===== src/rtl/keypad_scan_decoder_pkg.sv =====
`default_nettype none
// ============================================================================
// Module      : keypad_scan_decoder_pkg
// Description : Shared FSM encoding, key-code constants and 4x4 key map for
//               the keypad scan decoder.
// Revision    : 1.0 - initial release
// ============================================================================
package keypad_scan_decoder_pkg;

    typedef enum logic [1:0] {
        ST_SCAN       = 2'd0,
        ST_PRESS_DB   = 2'd1,
        ST_PRESSED    = 2'd2,
        ST_RELEASE_DB = 2'd3
    } state_t;

    localparam logic [3:0] KEY_STAR = 4'hE;
    localparam logic [3:0] KEY_HASH = 4'hF;

    // Indexed by {row_index, col_index}; element 0 is row 0 / column 0.
    localparam logic [15:0][3:0] c_key_map = {
        4'hD, KEY_HASH, 4'h0, KEY_STAR,   // row 3
        4'hC, 4'h9,     4'h8, 4'h7,       // row 2
        4'hB, 4'h6,     4'h5, 4'h4,       // row 1
        4'hA, 4'h3,     4'h2, 4'h1        // row 0
    };

    // Lowest-index active-low row bit; only meaningful when some bit is low.
    function automatic logic [1:0] lowest_low_row(input logic [3:0] r);
        if (!r[0])      return 2'd0;
        else if (!r[1]) return 2'd1;
        else if (!r[2]) return 2'd2;
        else            return 2'd3;
    endfunction

endpackage
`default_nettype wire


===== src/rtl/keypad_scan_decoder_if.sv =====
`default_nettype none
// ============================================================================
// Module      : keypad_scan_decoder_if
// Description : Decoded-key handshake between the scanner and its consumer.
// Revision    : 1.0 - initial release
// ============================================================================
interface keypad_scan_decoder_if;

    logic       key_valid;
    logic [3:0] key_code;
    logic       key_ack;
    logic       key_held;
    logic       overrun;

    modport master (
        output key_valid,
        output key_code,
        output key_held,
        output overrun,
        input  key_ack
    );

    modport slave (
        input  key_valid,
        input  key_code,
        input  key_held,
        input  overrun,
        output key_ack
    );

endinterface
`default_nettype wire


===== src/rtl/keypad_scan_decoder_sync_2ff.sv =====
`default_nettype none
// ============================================================================
// Module      : sync_2ff
// Description : Two-flop synchronizer for asynchronous level inputs.
// Revision    : 1.0 - initial release
// ============================================================================
module sync_2ff #(
    parameter int               WIDTH     = 4,
    parameter logic [WIDTH-1:0] RESET_VAL = '1
) (
    input  wire logic             clk,
    input  wire logic             rst,
    input  wire logic [WIDTH-1:0] d,
    output logic      [WIDTH-1:0] q
);

    logic [WIDTH-1:0] r_meta;
    logic [WIDTH-1:0] r_sync;

    // Two back-to-back flops; reset value matches the idle level of the input.
    always_ff @(posedge clk) begin
        if (!rst) begin
            r_meta <= RESET_VAL;
            r_sync <= RESET_VAL;
        end else begin
            r_meta <= d;
            r_sync <= r_meta;
        end
    end

    assign q = r_sync;

endmodule
`default_nettype wire


===== src/rtl/keypad_scan_decoder.sv =====
`default_nettype none
// ============================================================================
// Module      : keypad_scan_decoder
// Description : 4x4 matrix keypad column scanner with press/release debounce,
//               key decoding and a valid/ack handshake with overrun flag.
// Revision    : 1.0 - initial release
// ============================================================================
module keypad_scan_decoder
    import keypad_scan_decoder_pkg::*;
#(
    parameter int SCAN_DIV = 50_000,
    parameter int DEBOUNCE = 20
) (
    input  wire logic       clk,
    input  wire logic       rst,
    input  wire logic       en,
    input  wire logic [3:0] row,
    output logic      [3:0] col,
    keypad_scan_decoder_if.master kif
);

    localparam int DIV_W = (SCAN_DIV > 1) ? $clog2(SCAN_DIV) : 1;
    localparam int DB_W  = $clog2(DEBOUNCE + 1);
    localparam logic [DIV_W-1:0] c_dwell_last = DIV_W'(SCAN_DIV - 1);
    localparam logic [DB_W-1:0]  c_db_last    = DB_W'(DEBOUNCE - 1);

    state_t            r_state, w_state_nxt;
    logic [DIV_W-1:0]  r_dwell;
    logic [1:0]        r_col_idx, w_col_idx_nxt;
    logic [DB_W-1:0]   r_db_cnt, w_db_cnt_nxt;
    logic [3:0]        r_row_lat, w_row_lat_nxt;
    logic [3:0]        w_row_s;
    logic              w_dwell_end;
    logic              w_row_idle;
    logic              w_accept;
    logic              w_release;
    logic              r_accept_d;
    logic              r_key_valid;
    logic [3:0]        r_key_code;
    logic              r_key_held;
    logic              r_overrun;

    sync_2ff #(
        .WIDTH     (4),
        .RESET_VAL (4'hF)
    ) u_sync (
        .clk (clk),
        .rst (rst),
        .d   (row),
        .q   (w_row_s)
    );

    assign w_dwell_end = en && (r_dwell == c_dwell_last);
    assign w_row_idle  = &w_row_s;
    assign col         = en ? ~(4'b0001 << r_col_idx) : 4'hF;

    // Dwell timer; disabling scan rewinds it so re-enable starts a full dwell.
    always_ff @(posedge clk) begin
        if (!rst || !en || w_dwell_end) r_dwell <= '0;
        else                            r_dwell <= r_dwell + DIV_W'(1);
    end

    // FSM, column index, debounce count and latched row pattern registers.
    always_ff @(posedge clk) begin
        if (!rst) begin
            r_state   <= ST_SCAN;
            r_col_idx <= 2'd0;
            r_db_cnt  <= '0;
            r_row_lat <= 4'hF;
        end else begin
            r_state   <= w_state_nxt;
            r_col_idx <= w_col_idx_nxt;
            r_db_cnt  <= w_db_cnt_nxt;
            r_row_lat <= w_row_lat_nxt;
        end
    end

    // Next-state logic evaluated only on the single row sample per dwell.
    // Release counting includes the all-high sample that leaves PRESSED.
    always_comb begin
        w_state_nxt   = r_state;
        w_col_idx_nxt = r_col_idx;
        w_db_cnt_nxt  = r_db_cnt;
        w_row_lat_nxt = r_row_lat;
        w_accept      = 1'b0;
        w_release     = 1'b0;
        if (w_dwell_end) begin
            case (r_state)
                ST_SCAN: begin
                    if (!w_row_idle) begin
                        w_row_lat_nxt = w_row_s;
                        w_db_cnt_nxt  = '0;
                        w_state_nxt   = ST_PRESS_DB;
                    end else begin
                        w_col_idx_nxt = r_col_idx + 2'd1;
                    end
                end
                ST_PRESS_DB: begin
                    if (w_row_s == r_row_lat) begin
                        if (r_db_cnt == c_db_last) begin
                            w_db_cnt_nxt = '0;
                            w_state_nxt  = ST_PRESSED;
                            w_accept     = 1'b1;
                        end else begin
                            w_db_cnt_nxt = r_db_cnt + DB_W'(1);
                        end
                    end else begin
                        w_db_cnt_nxt  = '0;
                        w_col_idx_nxt = r_col_idx + 2'd1;
                        w_state_nxt   = ST_SCAN;
                    end
                end
                ST_PRESSED: begin
                    if (w_row_idle) begin
                        w_db_cnt_nxt = DB_W'(1);
                        w_state_nxt  = ST_RELEASE_DB;
                    end
                end
                ST_RELEASE_DB: begin
                    if (w_row_idle) begin
                        if (r_db_cnt >= c_db_last) begin
                            w_db_cnt_nxt  = '0;
                            w_col_idx_nxt = r_col_idx + 2'd1;
                            w_state_nxt   = ST_SCAN;
                            w_release     = 1'b1;
                        end else begin
                            w_db_cnt_nxt = r_db_cnt + DB_W'(1);
                        end
                    end else begin
                        w_db_cnt_nxt = '0;
                        w_state_nxt  = ST_PRESSED;
                    end
                end
                default: w_state_nxt = ST_SCAN;
            endcase
        end
    end

    // Key code and held flag update at PRESSED entry; valid follows a cycle later.
    always_ff @(posedge clk) begin
        if (!rst) begin
            r_key_code <= 4'h0;
            r_key_held <= 1'b0;
            r_accept_d <= 1'b0;
        end else begin
            r_accept_d <= w_accept;
            if (w_accept) begin
                r_key_code <= c_key_map[{lowest_low_row(r_row_lat), r_col_idx}];
                r_key_held <= 1'b1;
            end else if (w_release) begin
                r_key_held <= 1'b0;
            end
        end
    end

    // Valid/ack handshake; an ack coinciding with a new key does not overrun.
    always_ff @(posedge clk) begin
        if (!rst) begin
            r_key_valid <= 1'b0;
            r_overrun   <= 1'b0;
        end else begin
            if (r_accept_d) begin
                r_key_valid <= 1'b1;
                if (r_key_valid && !kif.key_ack) r_overrun <= 1'b1;
            end else if (kif.key_ack) begin
                r_key_valid <= 1'b0;
            end
        end
    end

    assign kif.key_valid = r_key_valid;
    assign kif.key_code  = r_key_code;
    assign kif.key_held  = r_key_held;
    assign kif.overrun   = r_overrun;

endmodule
`default_nettype wire


===== src/flat_wrapper.sv =====
// flat-port wrapper written by rule: the top's interface ports become plain ports
module keypad_scan_decoder_flat import keypad_scan_decoder_pkg::*;
#(
    parameter int SCAN_DIV = 50_000,
    parameter int DEBOUNCE = 20
)
  (clk, rst, en, row, col, kif_key_valid, kif_key_code, kif_key_held, kif_overrun, kif_key_ack);
  keypad_scan_decoder_if kif_i ();
  input  wire logic clk;
  input  wire logic rst;
  input  wire logic en;
  input  wire logic [3:0] row;
  output logic      [3:0] col;
  output wire logic [$bits(kif_i.key_valid)-1:0] kif_key_valid;
  output wire logic [$bits(kif_i.key_code)-1:0] kif_key_code;
  output wire logic [$bits(kif_i.key_held)-1:0] kif_key_held;
  output wire logic [$bits(kif_i.overrun)-1:0] kif_overrun;
  input wire logic [$bits(kif_i.key_ack)-1:0] kif_key_ack;
  assign kif_key_valid = kif_i.key_valid;
  assign kif_key_code = kif_i.key_code;
  assign kif_key_held = kif_i.key_held;
  assign kif_overrun = kif_i.overrun;
  assign kif_i.key_ack = kif_key_ack;
  keypad_scan_decoder #(.SCAN_DIV(SCAN_DIV), .DEBOUNCE(DEBOUNCE)) u_core (.clk(clk), .rst(rst), .en(en), .row(row), .col(col), .kif(kif_i));
endmodule

===== config.mk =====
export PLATFORM = asap7
export DESIGN_NAME = keypad_scan_decoder_flat
export DESIGN_NICKNAME = d
export VERILOG_FILES = /design/src/rtl/keypad_scan_decoder_pkg.sv /design/src/rtl/keypad_scan_decoder_if.sv /design/src/rtl/keypad_scan_decoder_sync_2ff.sv /design/src/rtl/keypad_scan_decoder.sv /design/src/flat_wrapper.sv
export SDC_FILE = /design/constraint.sdc
export NUM_CORES = 1
export LEC_CHECK = 0
export BUFFER_PORTS_ARGS = -buffer_cell BUFx2_ASAP7_75t_R
export CORE_MARGIN = 0.75
export CORE_UTILIZATION = 50
export CORNER = BC
export CTS_BUF_LIST = BUFx8_ASAP7_75t_R
export DETAILED_ROUTE_END_ITERATION = 8
export PLACE_DENSITY_LB_ADDON = 0.12
export SYNTH_ARGS = -nofsm -noshare
export SYNTH_HDL_FRONTEND = slang
export SYNTH_SLANG_ARGS = --single-unit

===== constraint.sdc =====
# times in ps, capacitances in fF
create_clock -name clk -period 340 [get_ports clk]
set_clock_uncertainty 20 [all_clocks]
set_input_delay 17 -clock clk [delete_from_list [all_inputs] [get_ports clk]]
set_output_delay 17 -clock clk [all_outputs]
set_load 2 [all_outputs]

==> reports/qor.yml <==
worst_setup_path:
  critPathCaptureType: "flip-flop"
  critPathLaunchType: "flip-flop"
  critPathMaxFanout: 11
  critical_path_buf_inv_count: 1
  cpPeakStageDelay_ps: 51
  path_class: "flip-flop to flip-flop"
  crit_family: "simple AND/OR/NAND/NOR gates"
  crit_start: "u_core.r_dwell[0]"
  crit_arrival_ps: 257
  reg2reg_from: "u_core.r_dwell[0]"
  crit_chain: "OR4x1 > INVx1 > AND4x1 > AND5x1 > OA21x2"
  cp.required_ps: 350
  crit_slowest_cell: "OR4x1"
routing:
  drt-initial-drc-count: 82
  via_count: 2568
  viasPerCell: 6.79
  ant_nets: 0
  wl_per_cell_um: 1.66
  wl_um: 626
  first_pass_iters: 4
  drc_errors: 0
placed_design:
  gp_congestion: 0.551
  post-place-ws_ps: 89.0
  portBuffers: 18
  dp_hpwl_um: 439
clock_tree:
  clock_path_buffers: 2
  cts_root_buf: "BUFx8"
  clk_pin_slew_worst_paths_ps: 14
  cts_made_buffers: 5
  cts_resized: 0
  htree_num_levels: 2
  clk_latency_ps: 37
  numClockSinks: 45
  tritoncts: "built"
flow_run:
  drv_cap: 0
grt:
  grt_pass1_wl_um: 1060
  use_m3_pct: 16.7
  busiest_layer: "M2"
  grtUsagem2_pct: 18.4
  grt_usage_pct: 8.12
  grt_overflow_total: 0
  grt_pass1_vias: 2449
  use_m4_pct: 2.21
  grt_max_degree: 17
synthesis:
  synth_nets: 293
  syn_area_um2: 36.4
  yosysSeqAreaShare_pct: 36.1
  syn_inst: 285
  avgSynthCellArea_um2: 0.128
  yosys_warnings: 1
  yosys_most_used_dff: "DFFHQNx1"
  yosysUniqueCellTypes: 36
  ys_seq_elements: 45
  async_flop_share_pct: 0
min_path:
  min_from: "kif_key_ack"
  min_path_type: "input port to flip-flop"
sta:
  setup_tns_ps: 0
  fin_hold_ws_ps: 1.17
  max_freq_mhz: 4040
  worstMarginPinSlew_ps: 86.9
  hold_viol: 0
  setup_viol: 0
  slew_headroom_pct: 72.8
  drv_slew: 0
  fin_ws_ps: 92.6
  post-route-period-util_pct: 72.8
  rsz0062_at_grt: "false"
  period_needed_ps: 247
final_layout:
  nets: 323
  multiInputGateArea_um2: 20.2
  syn_to_final_growth_pct: 11.9
  diodes: 0
  register_area_um2: 13.1
  fillCellCount: 378
  drive_gt1_share_pct: 33.2
pwr:
  p_per_area_nw_per_um2: 9410
  ir_drop_mv: 3.61
  power_leakage_nw: 25.5
floorplanning:
  rows: 31
  dieArea_um2: 101
  core_um2: 71.0
  die_h_um: 10.0
  chipWidth_um: 10.0
  start_util_pct: 51.2
  io_pins: 19
run_status:
  status: "finished, final reports clean"
==> cell type report <==
type,instances,area share [%]
clock buffer,6,2.58
clock inverter,2,0.394
inverter,33,3.55
multi-input combinational,190,49.6
sequential,45,32.2
tap,62,4.44
timing repair buffer,40,7.24
==> final timing paths <==
check,end,slack (ps),depth (start not counted)
setup / recovery,u_core.r_state[1],93,5
hold / removal,u_core.kif.overrun,1,5
setup reg to reg,u_core.r_state[1],93,5
hold reg to reg,u_core.u_sync.q[3],11,1
==> metrics by stage <==
| step | instances | instance area [um^2] | util (%) | total power, mW |
|---|---|---|---|---|
| after global placement | 350 | 38.0 | 53.6 | 0.230 |
| after detailed placement | 350 | 38.0 | 53.6 | 0.230 |
| after global routing | 378 | 40.7 | 57.3 | 0.391 |
| after floorplan | 285 | 36.4 | - | 0.228 |
| final | 378 | 40.7 | 57.3 | 0.383 |
| after CTS | 378 | 40.7 | 57.3 | 0.384 |
==> layout by cell type, fill, tap and decap left out, drive strengths merged, types with 3 or more instances in the layout <==
cell | Yosys | layout
AO221 | 6 | 6
AO32 | 3 | 3
OR4 | 8 | 8
XNOR2 | 4 | 4
NOR2 | 4 | 4
BUF | 17 | 46
AND4 | 12 | 12
OR2 | 11 | 11
AO21 | 10 | 10
OR3 | 15 | 15
DFFHQN | 45 | 45
AND5 | 8 | 8
AND2 | 16 | 16
OA21 | 7 | 7
OAI21 | 7 | 7
XOR2 | 4 | 4
AND3 | 20 | 20
AOI211 | 3 | 3
OR5 | 7 | 7
OA211 | 8 | 8
INV | 33 | 35
NAND2 | 28 | 28
==> report_power, final <==
group,total [mW],internal (mW),switching [mW]
sequential,0.203,0.201,0.00194
combinational,0.0251,0.0121,0.0130
clock,0.155,0.0833,0.0716
total,0.383,0.296,0.0866
==> worst min-delay path, cell delays in order <==
cell and delay [ps]:
BUFx2 10, BUFx2 11, BUFx2 12, OR3x1 12, AOI21x1 7
==> metal layers <==
layer	share of wire (%)	wire (um)	up-vias
M1	-	-	1070
M2	41	255	1365
M3	50	315	115
M4	6.7	42	18
M5	2.2	14	0
M6	0	0	0
M7	0	0	-
==> logic make-up (layout without fill, tap and decap cells) <==
family	count (synthesis)	in the layout	share of synthesized area, %
buffers and inverters	50	81	8.46
XOR/XNOR	8	8	3.57
AO/OA/AOI/OAI	50	50	16.9
AND/OR/NAND/NOR	132	132	35.0
flip-flops	45	45	36.1
==> flip-flops by register name (all words and copies together), names as in the netlist <==
name / count
u_core.u_sync.q: 4
u_core.r_dwell: 16
u_core.r_accept_d: 1
u_core.r_db_cnt: 5
u_core.r_state: 2
u_core.r_row_lat: 4
u_core.kif.key_code: 4
u_core.r_col_idx: 2
u_core.kif.key_valid: 1
u_core.u_sync.r_meta: 4
u_core.kif.overrun: 1
u_core.kif.key_held: 1
==> Yosys cell counts (2+ instances only) <==
master | count | area [um^2]
AND2x2 | 15 | 1.31
AND3x1 | 19 | 1.66
AO221x1 | 2 | 0.292
OR4x1 | 7 | 0.714
AO221x2 | 4 | 0.642
AO32x1 | 3 | 0.350
DFFHQNx1 | 45 | 13.1
AND4x1 | 12 | 1.22
AO21x1 | 10 | 0.875
NAND2x1 | 28 | 2.45
OAI21x1 | 7 | 0.816
BUFx3 | 2 | 0.175
XNOR2x2 | 3 | 0.481
OA211x2 | 8 | 0.933
INVx1 | 33 | 1.44
OA21x2 | 7 | 0.714
OR2x2 | 11 | 0.962
AOI221x1 | 2 | 0.408
XOR2x2 | 4 | 0.642
BUFx2 | 10 | 0.729
AND5x1 | 8 | 0.933
BUFx6f | 5 | 0.729
NOR2x1 | 4 | 0.350
OR5x1 | 7 | 0.816
OR3x1 | 15 | 1.31
AO22x1 | 2 | 0.262
AOI211x1 | 3 | 0.525
==> repair_timing <==
item / in CTS / in global routing
setup endpoints to repair: 0 / 0
endpoints found under the hold margin: 14 / 0
hold buffers: 20 / 0
setup buffers: 0 / 0
Power figures use the tool's default switching activity.
